Note: the PDK is modified. The flow below ran on IHP SG13G2 with a modified .lib file, in which the cells' delays, pin capacitances and power were randomly rescaled. The results are therefore not those of the original IHP SG13G2. The other PDK files (.lef, .gds, wire RC) are unchanged.

[src/rtl/mac_result_serializer.sv]
// Frames MAC accumulator results as byte streams: header {4'hA, seq} then the data bytes, MSB first.
// Has a one-entry pending buffer so a back-to-back result can chain frames with no idle cycle.
module mac_result_serializer #(
  parameter int WIDTH  = 41,
  parameter int NBYTES = 6
) (
  input  logic             clk,
  input  logic             rst_n,
  input  logic             ena,
  input  logic             in_valid,
  input  logic [WIDTH-1:0] in_data,
  output logic             in_ready,
  output logic [7:0]       out_data,
  output logic             out_valid,
  input  logic             out_ready,
  output logic             out_last
);

  localparam int SW   = NBYTES * 8;
  localparam int IW   = (NBYTES > 1) ? $clog2(NBYTES) : 1;
  localparam int LAST = NBYTES - 1;

  typedef enum logic [1:0] {IDLE, HDR, DATA} state_t;

  state_t          state;
  logic [IW-1:0]   idx;
  logic [IW-1:0]   idx_nxt;
  logic [3:0]      seq;
  logic [SW-1:0]   shift;
  logic [SW-1:0]   pend;
  logic            pend_full;
  logic [SW-1:0]   in_ext;
  logic [7:0]      out_q;
  logic            valid_q;
  logic            last_q;
  logic            in_fire;
  logic            out_fire;
  logic            idx_last;

  assign in_ext    = SW'(in_data);
  assign in_ready  = ena && !pend_full;
  assign out_valid = ena && valid_q;
  assign out_data  = out_q;
  assign out_last  = last_q;
  assign in_fire   = in_valid && in_ready;
  assign out_fire  = out_valid && out_ready;
  assign idx_nxt   = idx + 1'b1;
  assign idx_last  = (idx == IW'(LAST));

  // The next byte is always taken from the top of shift, which moves up one byte per transfer.
  always_ff @(posedge clk or negedge rst_n) begin
    if (!rst_n) begin
      state     <= IDLE;
      idx       <= '0;
      seq       <= '0;
      shift     <= '0;
      pend      <= '0;
      pend_full <= 1'b0;
      out_q     <= 8'h00;
      valid_q   <= 1'b0;
      last_q    <= 1'b0;
    end else if (ena) begin
      case (state)
        IDLE: begin
          if (in_fire) begin
            shift   <= in_ext;
            state   <= HDR;
            out_q   <= {4'hA, seq};
            valid_q <= 1'b1;
            last_q  <= 1'b0;
          end
        end
        HDR: begin
          if (in_fire) begin
            pend      <= in_ext;
            pend_full <= 1'b1;
          end
          if (out_fire) begin
            state  <= DATA;
            idx    <= '0;
            out_q  <= shift[SW-1 -: 8];
            shift  <= shift << 8;
            last_q <= (NBYTES == 1);
          end
        end
        DATA: begin
          if (out_fire && idx_last) begin
            seq    <= seq + 4'd1;
            last_q <= 1'b0;
            idx    <= '0;
            // Chain straight into the next header when a result is waiting.
            if (pend_full) begin
              shift     <= pend;
              pend_full <= 1'b0;
              state     <= HDR;
              out_q     <= {4'hA, seq + 4'd1};
            end else if (in_fire) begin
              shift <= in_ext;
              state <= HDR;
              out_q <= {4'hA, seq + 4'd1};
            end else begin
              state   <= IDLE;
              valid_q <= 1'b0;
            end
          end else begin
            if (in_fire) begin
              pend      <= in_ext;
              pend_full <= 1'b1;
            end
            if (out_fire) begin
              idx    <= idx_nxt;
              out_q  <= shift[SW-1 -: 8];
              shift  <= shift << 8;
              last_q <= (idx_nxt == IW'(LAST));
            end
          end
        end
        default: begin
          state   <= IDLE;
          valid_q <= 1'b0;
          last_q  <= 1'b0;
        end
      endcase
    end
  end

endmodule

[config.mk]
export PLATFORM = ihp-sg13g2
export DESIGN_NAME = mac_result_serializer
export DESIGN_NICKNAME = d
export VERILOG_FILES = /design/src/rtl/mac_result_serializer.sv
export SDC_FILE = /design/constraint.sdc
export NUM_CORES = 1
export LEC_CHECK = 0
export ABC_AREA = 1
export BUFFER_PORTS_ARGS = -buffer_cell sg13g2_buf_2
export CAP_MARGIN = 15
export CORE_MARGIN = 20
export CORE_UTILIZATION = 60
export DETAILED_ROUTE_END_ITERATION = 10
export LIB_FILES = /design/modified/sg13g2_stdcell_typ_1p20V_25C.lib
export PLACE_DENSITY = 0.82
export SYNTH_ARGS = -nofsm -noshare
export SYNTH_HDL_FRONTEND = slang
export SYNTH_SLANG_ARGS = --single-unit
[constraint.sdc]
create_clock -name clk -period 1.9 [get_ports clk]
set_clock_uncertainty 0.2 [all_clocks]
set_input_delay 0 -clock clk [delete_from_list [all_inputs] [get_ports clk]]
set_output_delay 0 -clock clk [all_outputs]
set_load 0.01 [all_outputs]
[ihp-sg13g2_excerpts/config.mk]
# Some lines of ihp-sg13g2/config.mk
# A value set with ?= is a default, which the design's own settings replace.
export DONT_USE_CELLS += \
sg13g2_lgcp_1 \
sg13g2_sighold \
sg13g2_slgcp_1 \
sg13g2_dfrbp_2
export CORE_MARGIN ?= 17.5
export PLACE_DENSITY ?= 0.65
export MIN_ROUTING_LAYER    ?= Metal2
export MAX_ROUTING_LAYER    ?= Metal5
[ihp-sg13g2_excerpts/tech.lef]
# Some lines of ihp-sg13g2/lef/sg13g2_tech.lef
LAYER Metal2
  TYPE ROUTING ;
  DIRECTION VERTICAL ;
  PITCH 0.48 ;
  WIDTH 0.20 ;
END Metal2
LAYER Metal3
  TYPE ROUTING ;
  DIRECTION HORIZONTAL ;
  PITCH 0.42 ;
  WIDTH 0.20 ;
END Metal3
LAYER Metal4
  TYPE ROUTING ;
  DIRECTION VERTICAL ;
  PITCH 0.48 ;
  WIDTH 0.20 ;
END Metal4
LAYER Metal5
  TYPE ROUTING ;
  DIRECTION HORIZONTAL ;
  PITCH 0.42 ;
  WIDTH 0.20 ;
END Metal5
# Some lines of ihp-sg13g2/lef/sg13g2_stdcell.lef
SITE CoreSite
  CLASS CORE ;
  SIZE 0.48 BY 3.78 ;
END CoreSite
[ihp-sg13g2_excerpts/setRC.tcl]
# Some lines of ihp-sg13g2/setRC.tcl
# Resistance in kohm and capacitance in pF, per um of wire. Final timing uses extracted values instead.
set_layer_rc -layer Metal2 -resistance 2.53519E-03 -capacitance 1.69121E-04
set_layer_rc -layer Metal3 -resistance 1.54329E-03 -capacitance 1.82832E-04
set_layer_rc -layer Metal4 -resistance 6.31424E-04 -capacitance 1.66454E-04
set_layer_rc -layer Metal5 -resistance 6.84051E-04 -capacitance 8.57431E-05
set_wire_rc -signal -resistance 2.07259E-03 -capacitance 1.73072E-04
set_wire_rc -clock -resistance 2.48603E-03 -capacitance 1.44812E-04
[ihp-sg13g2_excerpts/modified/cells.lib]
/* modified .lib: these are not the original PDK's values */
/* An excerpt, not the whole library; the values are the modified ones that the flow read. It holds,
   for a selection of cell families, the type with the most total area after synthesis (run 1). Some
   cells of the worst setup path after synthesis (run 1) are included. Some of that path's arcs have
   their delay table, with only the index points near the path's slews and loads. The other tables
   are samples, cut to their first index points. Other cells, attributes and tables are omitted. */
/* /design/modified/sg13g2_stdcell_typ_1p20V_25C.lib (modified) */
library (sg13g2_stdcell_typ_1p20V_25C) {
  delay_model : table_lookup;
  capacitive_load_unit (1,pf);
  leakage_power_unit : "1pW";
  time_unit : "1ns";
  voltage_unit : "1V";
  input_threshold_pct_fall : 50;
  input_threshold_pct_rise : 50;
  nom_voltage : 1.2;
  output_threshold_pct_fall : 50;
  output_threshold_pct_rise : 50;
  slew_lower_threshold_pct_fall : 20;
  slew_lower_threshold_pct_rise : 20;
  slew_upper_threshold_pct_fall : 80;
  slew_upper_threshold_pct_rise : 80;
  power_lut_template (POWER_7x7ds1) {
    variable_1 : input_transition_time;
    variable_2 : total_output_net_capacitance;
  }
  lu_table_template (TIMING_DELAY_7x7ds1) {
    variable_1 : input_net_transition;
    variable_2 : total_output_net_capacitance;
  }
  power_lut_template (passive_POWER_7x1ds1) {
    variable_1 : input_transition_time;
  }
  cell (sg13g2_a21oi_1) {
    area : 9.072;
    cell_leakage_power : 66.3967;
    pin (Y) {
      direction : "output";
      function : "!((A1*A2)+B1)";
      max_capacitance : 0.3;
      timing () {
        related_pin : "A1";
        timing_sense : negative_unate;
        timing_type : combinational;
        cell_rise (TIMING_DELAY_7x7ds1) {
          index_1 ("0.0186, 0.0966, 0.174");
          index_2 ("0.001, 0.0234");
          values ( \
            "0.0600451, 0.22874", \
            "0.0929892, 0.270287", \
            "0.111023, 0.305219" \
          );
        }
      }
    }
    pin (A1) {
      direction : "input";
      capacitance : 0.00352629;
    }
    pin (A2) {
      direction : "input";
      capacitance : 0.0035679;
    }
    pin (B1) {
      direction : "input";
      capacitance : 0.0033676;
    }
  }
  cell (sg13g2_and2_1) {
    area : 9.072;
    cell_leakage_power : 107.336;
    pin (X) {
      direction : "output";
      function : "(A*B)";
      max_capacitance : 0.3;
      timing () {
        related_pin : "A";
        timing_sense : positive_unate;
        timing_type : combinational;
        cell_rise (TIMING_DELAY_7x7ds1) {
          index_1 ("0.0186, 0.0966");
          index_2 ("0.001, 0.0234");
          values ( \
            "0.0696124, 0.141836", \
            "0.103412, 0.176657" \
          );
        }
      }
    }
    pin (A) {
      direction : "input";
      capacitance : 0.00239001;
    }
    pin (B) {
      direction : "input";
      capacitance : 0.00238395;
    }
  }
  cell (sg13g2_buf_8) {
    area : 23.5872;
    cell_leakage_power : 401.76;
    pin (X) {
      direction : "output";
      function : "A";
      max_capacitance : 2.4;
      timing () {
        related_pin : "A";
        timing_sense : positive_unate;
        timing_type : combinational;
        cell_rise (TIMING_DELAY_7x7ds1) {
          index_1 ("0.0186, 0.0966");
          index_2 ("0.001, 0.1872, 0.312");
          values ( \
            "0.0558704, 0.128711, 0.172578", \
            "0.0936785, 0.167695, 0.211413" \
          );
        }
      }
    }
    pin (A) {
      direction : "input";
      capacitance : 0.0113068;
    }
  }
  cell (sg13g2_dfrbpq_1) {
    area : 48.9888;
    cell_leakage_power : 464.57;
    pin (Q) {
      direction : "output";
      function : "IQ";
      max_capacitance : 0.3;
      timing () {
        related_pin : "CLK";
        timing_sense : non_unate;
        timing_type : rising_edge;
        cell_fall (TIMING_DELAY_7x7ds1) {
          index_1 ("0.0186, 0.0966, 0.174");
          index_2 ("0.001, 0.0234");
          values ( \
            "0.143485, 0.19448", \
            "0.178461, 0.229573", \
            "0.201975, 0.25306" \
          );
        }
      }
    }
    pin (CLK) {
      direction : "input";
      capacitance : 0.00301895;
      internal_power () {
        rise_power (passive_POWER_7x1ds1) {
          index_1 ("0.0186, 0.0966");
          values ( \
            "0.0163493, 0.0157775" \
          );
        }
      }
    }
    pin (D) {
      direction : "input";
      capacitance : 0.00154739;
    }
    pin (RESET_B) {
      direction : "input";
      capacitance : 0.00554446;
    }
    ff (IQ,IQN) {
      clear : "RESET_B'";
      clocked_on : "CLK";
      next_state : "D";
    }
  }
  cell (sg13g2_inv_1) {
    area : 5.4432;
    cell_leakage_power : 58.593;
    pin (Y) {
      direction : "output";
      function : "!(A)";
      max_capacitance : 0.3;
    }
    pin (A) {
      direction : "input";
      capacitance : 0.00318287;
    }
  }
  cell (sg13g2_inv_4) {
    area : 10.8864;
    pin (Y) {
      direction : "output";
      function : "!(A)";
      max_capacitance : 1.2;
      timing () {
        related_pin : "A";
        timing_sense : negative_unate;
        timing_type : combinational;
        cell_rise (TIMING_DELAY_7x7ds1) {
          index_1 ("0.0186, 0.0966");
          index_2 ("0.001, 0.0936");
          values ( \
            "0.0187152, 0.0945388", \
            "0.0347939, 0.142043" \
          );
        }
      }
    }
    pin (A) {
      direction : "input";
      capacitance : 0.0124554;
    }
  }
  cell (sg13g2_mux2_1) {
    area : 18.144;
    cell_leakage_power : 145.34;
    pin (X) {
      direction : "output";
      function : "(!S*A0)+(S*A1)";
      max_capacitance : 0.3;
      timing () {
        related_pin : "A0";
        timing_sense : positive_unate;
        timing_type : combinational;
        cell_rise (TIMING_DELAY_7x7ds1) {
          index_1 ("0.0186, 0.0966, 0.174");
          index_2 ("0.001, 0.0234");
          values ( \
            "0.0847611, 0.160528", \
            "0.122863, 0.198986", \
            "0.14879, 0.225872" \
          );
        }
      }
    }
    pin (A0) {
      direction : "input";
      capacitance : 0.00255811;
    }
    pin (A1) {
      direction : "input";
      capacitance : 0.00265384;
    }
    pin (S) {
      direction : "input";
      capacitance : 0.00464629;
    }
  }
  cell (sg13g2_nand2_1) {
    area : 7.2576;
    cell_leakage_power : 87.7452;
    pin (Y) {
      direction : "output";
      function : "!(A*B)";
      max_capacitance : 0.3;
      internal_power () {
        related_pin : "B";
        rise_power (POWER_7x7ds1) {
          index_1 ("0.0186, 0.0966, 0.174");
          index_2 ("0.001, 0.0234, 0.039");
          values ( \
            "0.00241687, 0.00259967, 0.00256909", \
            "0.00222786, 0.00243101, 0.00243744", \
            "0.002372, 0.0023546, 0.00240058" \
          );
        }
      }
    }
    pin (A) {
      direction : "input";
      capacitance : 0.00354969;
    }
    pin (B) {
      direction : "input";
      capacitance : 0.00366309;
    }
  }
  cell (sg13g2_nand2_2) {
    area : 10.8864;
    pin (Y) {
      direction : "output";
      function : "!(A*B)";
      max_capacitance : 0.6;
      timing () {
        related_pin : "A";
        timing_sense : negative_unate;
        timing_type : combinational;
        cell_rise (TIMING_DELAY_7x7ds1) {
          index_1 ("0.0186, 0.0966, 0.174, 0.3294, 0.6408");
          index_2 ("0.001, 0.0468, 0.078");
          values ( \
            "0.0200359, 0.0849592, 0.127465", \
            "0.0381925, 0.126765, 0.170745", \
            "0.0469653, 0.159704, 0.20889", \
            "0.0574828, 0.211042, 0.273001", \
            "0.0686418, 0.285124, 0.368742" \
          );
        }
      }
    }
    pin (A) {
      direction : "input";
      capacitance : 0.00687769;
    }
    pin (B) {
      direction : "input";
      capacitance : 0.00702715;
    }
  }
  cell (sg13g2_nand3_1) {
    area : 9.072;
    pin (Y) {
      direction : "output";
      function : "!(A*B*C)";
      max_capacitance : 0.3;
      timing () {
        related_pin : "A";
        timing_sense : negative_unate;
        timing_type : combinational;
        cell_fall (TIMING_DELAY_7x7ds1) {
          index_1 ("0.0186, 0.0966");
          index_2 ("0.001, 0.0234, 0.039, 0.0648");
          values ( \
            "0.043051, 0.176638, 0.26784, 0.418375", \
            "0.0680322, 0.212739, 0.304461, 0.455354" \
          );
        }
      }
    }
    pin (A) {
      direction : "input";
      capacitance : 0.00354212;
    }
    pin (B) {
      direction : "input";
      capacitance : 0.00370167;
    }
    pin (C) {
      direction : "input";
      capacitance : 0.00366438;
    }
  }
  cell (sg13g2_nor2b_1) {
    area : 9.072;
    cell_leakage_power : 79.4574;
    pin (Y) {
      direction : "output";
      function : "!(A+!B_N)";
      max_capacitance : 0.3;
      timing () {
        related_pin : "A";
        timing_sense : negative_unate;
        timing_type : combinational;
        cell_rise (TIMING_DELAY_7x7ds1) {
          index_1 ("0.0186, 0.0966, 0.174");
          index_2 ("0.001, 0.0234, 0.039");
          values ( \
            "0.0363817, 0.173131, 0.266004", \
            "0.0600017, 0.209461, 0.302452", \
            "0.0727348, 0.243906, 0.338364" \
          );
        }
      }
    }
    pin (A) {
      direction : "input";
      capacitance : 0.0032743;
    }
    pin (B_N) {
      direction : "input";
      capacitance : 0.00253784;
    }
  }
  cell (sg13g2_o21ai_1) {
    area : 9.072;
    cell_leakage_power : 139.304;
    pin (Y) {
      direction : "output";
      function : "!((A1+A2)*B1)";
      max_capacitance : 0.3;
      timing () {
        related_pin : "A2";
        timing_sense : negative_unate;
        timing_type : combinational;
        cell_fall (TIMING_DELAY_7x7ds1) {
          index_1 ("0.0186, 0.0966");
          index_2 ("0.001, 0.0234");
          values ( \
            "0.0605565, 0.205856", \
            "0.096351, 0.259861" \
          );
        }
      }
      internal_power () {
        related_pin : "B1";
        rise_power (POWER_7x7ds1) {
          index_1 ("0.0186, 0.0966");
          index_2 ("0.001, 0.0234, 0.039");
          values ( \
            "0.00233029, 0.00303695, 0.00302646", \
            "0.00211926, 0.00271218, 0.0027658" \
          );
        }
      }
    }
    pin (A1) {
      direction : "input";
      capacitance : 0.00380985;
    }
    pin (A2) {
      direction : "input";
      capacitance : 0.00377488;
    }
    pin (B1) {
      direction : "input";
      capacitance : 0.00362688;
    }
  }
  cell (sg13g2_xnor2_1) {
    area : 14.5152;
    cell_leakage_power : 149.971;
    pin (Y) {
      direction : "output";
      function : "!(A^B)";
      max_capacitance : 0.3;
      timing () {
        related_pin : "A";
        timing_sense : non_unate;
        timing_type : combinational;
        cell_rise (TIMING_DELAY_7x7ds1) {
          index_1 ("0.0186, 0.0966");
          index_2 ("0.001, 0.0234");
          values ( \
            "0.0739787, 0.253524", \
            "0.111435, 0.297273" \
          );
        }
      }
    }
    pin (A) {
      direction : "input";
      capacitance : 0.00528448;
    }
    pin (B) {
      direction : "input";
      capacitance : 0.00478301;
    }
  }
}
The following results are with the modified .lib, not the original.
== Yosys cells after proc, flatten, opt, wreduce, memory -nomap -nowiden ==
Cells that the tools add are included.
Word-level totals
  register bits after elaboration: 116
  input bits: 46
  bits in latches: 0
  memory bits (read-only): 0
  word-level logic and storage cells: 79
  memories: 0
  bits in writable memories: 0
Cells by class
  multipliers: 0
  muxes and demuxes: 37
  shifts and indexed selects: 0
  div/mod/pow operators: 0
  magnitude comparators: 0
  equality and inequality tests: 12
  add/subtract/negate cells: 2
  reductions and logical operators: 18
  bitwise operators: 1
Operator list (number)
  2-to-1 mux 48 bit: 6
  one-hot mux 48 bit (3 select lines): 1
  one-hot mux 48 bit (2 select lines): 1
  2-to-1 mux 8 bit: 5
  one-hot mux 8 bit (3 select lines): 1
  AND reduction 4 bit: 4
  2-to-1 mux 1 bit: 12
  != test 2 bit (second input constant): 6
  2-to-1 mux 3 bit: 3
  equality test 3 bit (second input constant): 2
  2-to-1 mux 2 bit: 3
  one-hot mux 1 bit (3 select lines): 2
  one-hot mux 2 bit (3 select lines): 1
  one-hot mux 3 bit (2 select lines): 1
  AND reduction 3 bit: 2
  AND reduction 6 bit: 1
  logical AND 1 bit: 5
  adder 4 x 1 -> 4 bit (second input constant): 1
  != test 4 bit (second input constant): 1
  AND reduction 2 bit: 2
  adder 3 x 1 -> 3 bit (second input constant): 1
  != test 3 bit (second input constant): 1
  nonzero test 3 bit: 1
  equality test 2 x 1 -> 1 bit (second input constant): 1
  6 further kinds: 6

== Logic depth before layout (Yosys ltp) ==
Gate-level depths: netlist (run 1).
  word-level depth: 7
  gate-level depth with buffers: 12
  depth with buffers taken out: 11

== Least setup slack after synthesis (run 1) ==
No wires, ideal clock.
  path type: register -> register
  start point: register idx[1]
  end point: register pend[17]
  slack: 0.478 ns
  required time: 1.581 ns
  buffers on the path: 4
  cell stages (with the launch flop): 11
  setup time: 0.119 ns
  arrival time: 1.102 ns
  period minus slack after synthesis: 1.422 ns
  path through: dfrbpq_1 > inv_4 > nand3_1 > nand2_2 > nand3_1 > buf_8 > nand2_2 > buf_8 > buf_8 > buf_8 > o21ai_1
On the way
  longest elaborated chain between the ends: 4
RTL lines
  from (decl): line 26  | logic [IW-1:0] idx;
  from (signal assigned): line 111  | idx <= idx_nxt;
  equality test 3 bit: line 48  | assign idx_last = (idx == IW'(LAST));
  logical AND 1 bit: line 87  | if (out_fire && idx_last) begin
  != test 2 bit (no source line)
  AND reduction 3 bit (no source line)
  to (signal assigned): line 75  | pend <= in_ext;
  to (signal assigned): line 107  | pend <= in_ext;
  to (decl): line 30  | logic [SW-1:0] pend;
Every way passes these cells.
A chain may end at the register's enable or synchronous reset.

== Worst setup path in the final report (run 1) ==
  start point: register valid_q
  end point: register shift[35]
On the way
  longest elaborated chain between the ends: 5
RTL lines
  from (decl): line 34  | logic valid_q;
  from (signal assigned): line 60  | valid_q <= 1'b0;
  from (signal assigned): line 69  | valid_q <= 1'b1;
  from (signal assigned): line 103  | valid_q <= 1'b0;
  logical AND 1 bit (*): line 42  | assign out_valid = ena && valid_q;
  logical AND 1 bit (*): line 46  | assign out_fire = out_valid && out_ready;
  2-to-1 mux 48 bit or logical AND 1 bit (tied branches)
  2-to-1 mux 48 bit: line 87
  one-hot mux 48 bit (3 select lines) (*): line 63  | case (state)
  to (signal assigned): line 66  | shift <= in_ext;
  to (signal assigned): line 93  | shift <= pend;
  to (signal assigned): line 98  | shift <= in_ext;
  to (decl): line 29  | logic [SW-1:0] shift;
Every way passes the cells marked *; elsewhere a longest branch is shown, timed or not.

== Use of the excerpt's cells after synthesis (run 1) ==
Instances and area
  dfrbpq_1: number 109, area 5339.8 um2
  nand2_1: number 384, area 2786.9 um2
  o21ai_1: number 66, area 598.8 um2
  nor2b_1: number 46, area 417.3 um2
  buf_8: number 17, area 401.0 um2
  nand3_1: number 34, area 308.4 um2
  inv_1: number 56, area 304.8 um2
  nand2_2: number 17, area 185.1 um2
  mux2_1: number 7, area 127.0 um2
  a21oi_1: number 6, area 54.4 um2
  inv_4: number 5, area 54.4 um2
  xnor2_1: number 2, area 29.0 um2
  and2_1: number 1, area 9.1 um2
  other types (14): number 128, area 1177.4 um2
  total: number 878, area 11793.4 um2

== Cell delays on the worst setup path before layout (run 1) ==
No wires, ideal clock.
Launch
  path type: register -> register
  launch clock arrival: 0.0000 ns
Arc by arc
  dfrbpq_1: arc CLK->Q, transitions rise->fall, input slew 0.0000 ns, fanout 2, output load 0.0158 pF, cell delay 0.1687 ns
  inv_4: arc A->Y, transitions fall->rise, input slew 0.0528 ns, fanout 3, output load 0.0112 pF, cell delay 0.0356 ns
  nand3_1: arc A->Y, transitions rise->fall, input slew 0.0282 ns, fanout 4, output load 0.0289 pF, cell delay 0.2135 ns
  nand2_2: arc A->Y, transitions fall->rise, input slew 0.2501 ns, fanout 3, output load 0.0108 pF, cell delay 0.0806 ns
  nand3_1: arc A->Y, transitions rise->fall, input slew 0.0691 ns, fanout 1, output load 0.0111 pF, cell delay 0.1228 ns
  buf_8: arc A->X, transitions fall->fall, input slew 0.1174 ns, fanout 7, output load 0.0360 pF, cell delay 0.1195 ns
  nand2_2: arc A->Y, transitions fall->rise, input slew 0.0323 ns, fanout 1, output load 0.0115 pF, cell delay 0.0391 ns
  buf_8: arc A->X, transitions rise->rise, input slew 0.0376 ns, fanout 6, output load 0.0498 pF, cell delay 0.0842 ns
  buf_8: arc A->X, transitions rise->rise, input slew 0.0387 ns, fanout 10, output load 0.0518 pF, cell delay 0.0856 ns
  buf_8: arc A->X, transitions rise->rise, input slew 0.0397 ns, fanout 10, output load 0.0399 pF, cell delay 0.0814 ns
  o21ai_1: arc A2->Y, transitions rise->fall, input slew 0.0340 ns, fanout 1, output load 0.0016 pF, cell delay 0.0713 ns
End of the path
  arrival time: 1.1022 ns
  required time: 1.5806 ns
  slack: 0.4783 ns

The following results are with the modified .lib, not the original.
==> flow_metrics.tcl, run 1 <==
set metrics [dict create \
    grt.total_usage_pct 9.33 \
    root_buffer "buf_8" \
    htree_levels 4 \
    clock-sinks 109 \
    fp.dieArea_um2 32500 \
    rows 36 \
    io_buffers 56 \
    slowest_delay_ns 0.22 \
    drc 0 \
    hp-start "in_valid" \
    insertion_delay_ns 0.34 \
    synth_area_um2 11800 \
    post-route-min-period_ns 1.77 \
    max_slew.worst_pin.slew_ns 0.283 \
    drt-initial-drc-count 285 \
    drv_slew 0 \
    antenna_cells 0 \
    slew_headroom_pct 88.7 \
    clockBufferDepth 2 \
    path_buf_inv 2 \
    post-synth-top-area-fraction_pct 45.3 \
    yosys_warnings 1 \
    synthCells 878 \
    ys_top_cells_by_count "nand2_1 (384), dfrbpq_1 (109), o21ai_1 (66), inv_1 (56), nor2_1 (47)" \
    crit_top_cell "nand2_1" \
    arrival_ns 1.80 \
    yosysSeqAreaShare_pct 45.3 \
    ys.flop_type "dfrbpq_1" \
    path_max_fanout 7 \
    finalCritPeriodShare_pct 93.3 \
    ys_types 27 \
    wl_um 22200 \
    outcome "finished, violations left" \
    violations "max-fanout violations" \
    start_util_pct 62.0 \
    drive_gt1_share_pct 11.7 \
    fin_nets 1093 \
    max_cap_viol_count 0 \
    wl_metal4_um 701 \
    reg2reg_slack_ns 0.13 \
    min_to "shift[24]" \
    crit_chain "nand3_1 > nor2_2 > nand2_2 > nor2_2 > buf_4 > buf_4 > nand2_1 > nand2_1 > nor2_1 > nand2_1" \
    core_um2 19000 \
    syn2layout_area_growth_pct 17.6 \
    antenna_found_initial 0 \
    yosysMostFrequentCell "nand2_1" \
    startpoint_type "register" \
    antenna_left 0 \
    drv_fanout 1 \
    worstReg2RegStart "valid_q" \
    avgSynthCellArea_um2 13.4 \
    routed-wl-metal3_um 10100 \
    grt_pass1_vias 5937 \
    setup_viol 0 \
    clock.fmax_mhz 564 \
    num_vias 5858 \
    grt_max_degree 17 \
    place_hpwl_um 16800 \
    rr_endpoint "shift[35]" \
    leakage_nw 295 \
    firstDrtPassIters 5 \
    crit_type "register to register" \
    synth-seq-cells 109 \
    gp_congestion 0.514 \
    hp-class "input port to register" \
    synth_nets 924 \
    worst-endpoint-required_ns 1.93 \
    die_h_um 180 \
    yosysTopAreaCell "dfrbpq_1" \
    path_delay_family "simple AND/OR/NAND/NOR gates" \
    die_width_um 180 \
    grt_pass1_wl_um 36200 \
    hold_slack_ns 0.0324 \
    nWellTaps 0 \
    avgViaCountPerCell 5.59 \
    vdd_drop_max_uv 12600 \
    ff2ff_path_depth 10 \
    cts.clk_slew.worst_paths_ns 0.03 \
    slowest_stage "nor2_2" \
    pwr_density_cell_nw_per_um2 980 \
    worstSetupEndpointType "register" \
    wl_per_cell_um 21.2 \
    synth_area_leaders "dfrbpq_1 (45%), nand2_1 (24%), o21ai_1 (5.1%)" \
    hold_viol 0 \
    cts_tree "built" \
    p_total_w 0.0136 \
    grt-ovfl-total 0 \
    io_pins 57 \
    numCtsBuffers 17 \
    wl_metal2_um 11400 \
    min_path_cells 6 \
]
## cell usage in the layout (no fill, tap or decap), types with 23 or more instances in the layout
cell type | synthesis | routed
o21ai_1 | 66 | 66
nand3_1 | 34 | 34
nor2b_1 | 46 | 46
nand2b_1 | 23 | 23
buf_1 | 11 | 78
dlygate4sd3_1 | 0 | 45
buf_2 | 10 | 67
nand2_1 | 384 | 383
nor2_1 | 47 | 47
inv_1 | 56 | 59
dfrbpq_1 | 109 | 109
## power breakdown
group          internal, W  switching (W)
combinational      0.00179        0.00182
clock              0.00197       0.000724
sequential         0.00670       0.000582
## cells by family after synthesis
kind of cell / Yosys count / synth area share [%]
muxes: 7 / 1.08
DFF: 109 / 45.3
AOI/OAI and AO/OA: 78 / 6.11
buffers and inverters: 110 / 9.45
xor gates and xnor gates: 2 / 0.246
and+or+nand+nor: 572 / 37.8
## worst min-delay path, cell delays in order
cell and delay, ns:
buf_2 0.06, nand2_2 0.14, o21ai_1 0.14, nand2_1 0.04
nor2b_1 0.10, nor2b_1 0.04
## sequential cells by signal, indices dropped and copies added (netlist names)
register and count:
shift 48, pend 41, out_data 8, seq 4, idx 3, state 2, out_last 1, pend_full 1
valid_q 1
## how the worst max path moves through the flow
stage	from	slack, ns	depth (start not counted)	end
CTS	valid_q	0.1	10	shift[35]
global placement	valid_q	0.16	9	shift[16]
finish	valid_q	0.13	10	shift[35]
detailed placement	valid_q	0.12	10	shift[37]
global route	valid_q	-0.005	10	shift[22]
floorplan	idx[1]	0.48	10	pend[17]
## per-layer routing
metal / track usage [%] / part of all wire, % / up-vias
Metal1: - / - / 3136
Metal2: 23.0 / 51 / 2577
Metal5: 0 / 0.0090 / -
Metal4: 0.123 / 3.2 / 2
Metal3: 15.1 / 46 / 143
## what timing repair did
item | in CTS | in global routing
setup buffers | 0 | 2
endpoints found under the hold margin | 122 | 0
setup endpoints to repair | 0 | 30
hold buffers | 45 | 0
resized for setup | 0 | 1
## stage by stage
stage	utilization [%]	worst slack [ns]	std cells	TNS [ns]	instance area [µm²]
global route	73.0	-0.00509	1048	-0.00509	13900
CTS	72.9	0.0960	1046	0	13800
finish	73.0	0.127	1048	0	13900
global placement	65.0	0.161	981	0	12300
detailed placement	65.0	0.119	981	0	12300
floorplan	-	0.478	878	0	11800
## cell type report
cell class,count,area [µm²]
Timing Repair Buffer,195,2010
Fill cell,861,5140
Clock inverter,3,16.3
Clock buffer,17,749
Sequential cell,109,5340
Inverter,65,410
Multi-Input combinational cell,659,5340
(Power assumes the default switching activity.)
==> run 2, diff against run 1 <==
- HOLD_SLACK_MARGIN: not set -> 0.12
The following results are with the modified .lib, not the original.
==> flow_metrics.tcl, run 2 (synthesis results as in run 1) <==
set metrics [dict create \
    cts.clk_slew.worst_paths_ns 0.03 \
    drv_fanout 1 \
    die_width_um 180 \
    syn2layout_area_growth_pct 28.9 \
    p_int_w 0.0111 \
    clock.fmax_mhz 553 \
    firstDrtPassIters 5 \
    reg2reg_slack_ns 0.09 \
    hold_viol 0 \
    routed-wl-metal3_um 11000 \
    rows 36 \
    fp.dieArea_um2 32500 \
    final_common_cell "nand2_1" \
    setup_viol 0 \
    dr.max_layer_used "Metal4" \
    leakage_nw 269 \
    pwr_density_cell_nw_per_um2 951 \
    grt_max_degree 17 \
    worst-endpoint-required_ns 1.91 \
    nWellTaps 0 \
    place_hpwl_um 16800 \
    wl_per_cell_um 23.4 \
    p_comb_share_pct 31.0 \
    final-instance-count-excl-fill 1130 \
    die_h_um 180 \
    io_pins 57 \
    clockBufferDepth 2 \
    root_buffer "buf_8" \
    hp-class "register to register" \
    ff2ff_path_depth 11 \
    gp_congestion 0.514 \
    grt.total_usage_pct 10.9 \
    max_cap_viol_count 0 \
    final_cell_area_um2 15200 \
    place_inst 981 \
    multi_input_area_um2 5350 \
    rr_endpoint "shift[35]" \
    numCtsBuffers 17 \
    min_path_cells 2 \
    crit_type "input port to register" \
    arrival_ns 1.82 \
    final_cell_mix "nand2_1 (381), dlygate4sd3_1 (124), dfrbpq_1 (108)" \
    final_core_util_pct 80.0 \
    swShare_pct 23.1 \
    core_um2 19000 \
    outcome "finished, violations left" \
    fin_setup_tns_ns 0 \
    seq_area_um2 5340 \
    drc 0 \
    p_seq_share_pct 50.4 \
    path_max_fanout 7 \
    antenna_found_initial 0 \
    fill_cells 725 \
    dpl_cell_area_um2 12300 \
    wl_metal4_um 1860 \
    max_slew.worst_pin.slew_ns 0.309 \
    start_util_pct 62.0 \
    largest_reg_flops 48 \
    insertion_delay_ns 0.34 \
    clock-sinks 109 \
    worstSetupEndpointType "register" \
    violations "max-fanout violations" \
    finalCritPeriodShare_pct 95.2 \
    htree_levels 4 \
    drt-initial-drc-count 360 \
    grt_pass1_vias 6528 \
    cts_tree "built" \
    startpoint_type "input port" \
    min_to "pend[20]" \
    avgViaCountPerCell 5.83 \
    fin_nets 1175 \
    wl_metal2_um 13600 \
    worstReg2RegStart "valid_q" \
    hp-start "pend[20]" \
    p_switching_w 0.00334 \
    regMostFlops "shift" \
    p_clk_share_pct 18.7 \
    num_vias 6586 \
    grt_pass1_wl_um 42000 \
    drv_slew 0 \
    io_buffers 56 \
    drive_gt1_share_pct 11.4 \
    post-route-min-period_ns 1.81 \
    antenna_cells 0 \
    slew_headroom_pct 87.7 \
    wl_um 26400 \
    p_total_w 0.0144 \
    grt-ovfl-total 0 \
    vdd_drop_max_uv 13300 \
    antenna_left 0 \
]
==> run 2: worst max-delay path, stage by stage <==
cell           delay (ns)
dlygate4sd3_1        0.36
buf_2                0.13
inv_2                0.07
nor2_2               0.08
nand2_2              0.12
buf_1                0.22
buf_2                0.17
buf_1                0.16
o21ai_1              0.21
nand2_1              0.11
nor2b_1              0.11
nor2b_1              0.09
==> run 2: layout make-up <==
| cell class | instances | area share, % |
|---|---|---|
| inverters | 65 | 2.70 |
| flip-flops and latches | 109 | 35.1 |
| repair buffers | 277 | 21.9 |
| clock buffers | 17 | 4.93 |
| clock inverters | 3 | 0.107 |
| multi-input cells | 659 | 35.2 |
==> run 2: metal layers <==
layer | up-vias | global-route usage [%]
Metal2 | 2987 | 27.9
Metal3 | 300 | 16.3
Metal5 | - | 0
Metal4 | 0 | 0.919
Metal1 | 3299 | -
==> run 2: how the worst max path moves through the flow <==
stage,slack [ns],end,from
5_1_grt,-0.03,shift[22],valid_q
6_report,0.09,shift[15],ena
2_1_floorplan,0.48,pend[17],idx[1]
3_5_place_dp,0.12,shift[37],valid_q
4_1_cts,0.01,pend[32],idx[2]
3_3_place_gp,0.16,shift[16],valid_q
==> run 2: what timing repair did <==
item                                    CTS  global route
endpoints found under the setup margin    0            34
hold buffers                            126             0
endpoints found under the hold margin   176             0
resized for setup                         0             8
setup buffers                             0             4
==> run 2: power groups by stage <==
stage	clock network, W	logic (W)	registers [W]
after floorplan	0	0.00313	0.00713
after global placement	0	0.00338	0.00731
after detailed placement	0	0.00346	0.00732
after CTS	0.00272	0.00433	0.00725
after global routing	0.00280	0.00483	0.00736
final	0.00270	0.00447	0.00728
==> run 2: through the flow <==
stage	hold WS (ns)	setup WS, ns
CTS	0.120	0.0130
global route	0.131	-0.0325
global placement	0.0142	0.161
floorplan	-0.131	0.478
finish	0.115	0.0903
detailed placement	0.0134	0.119
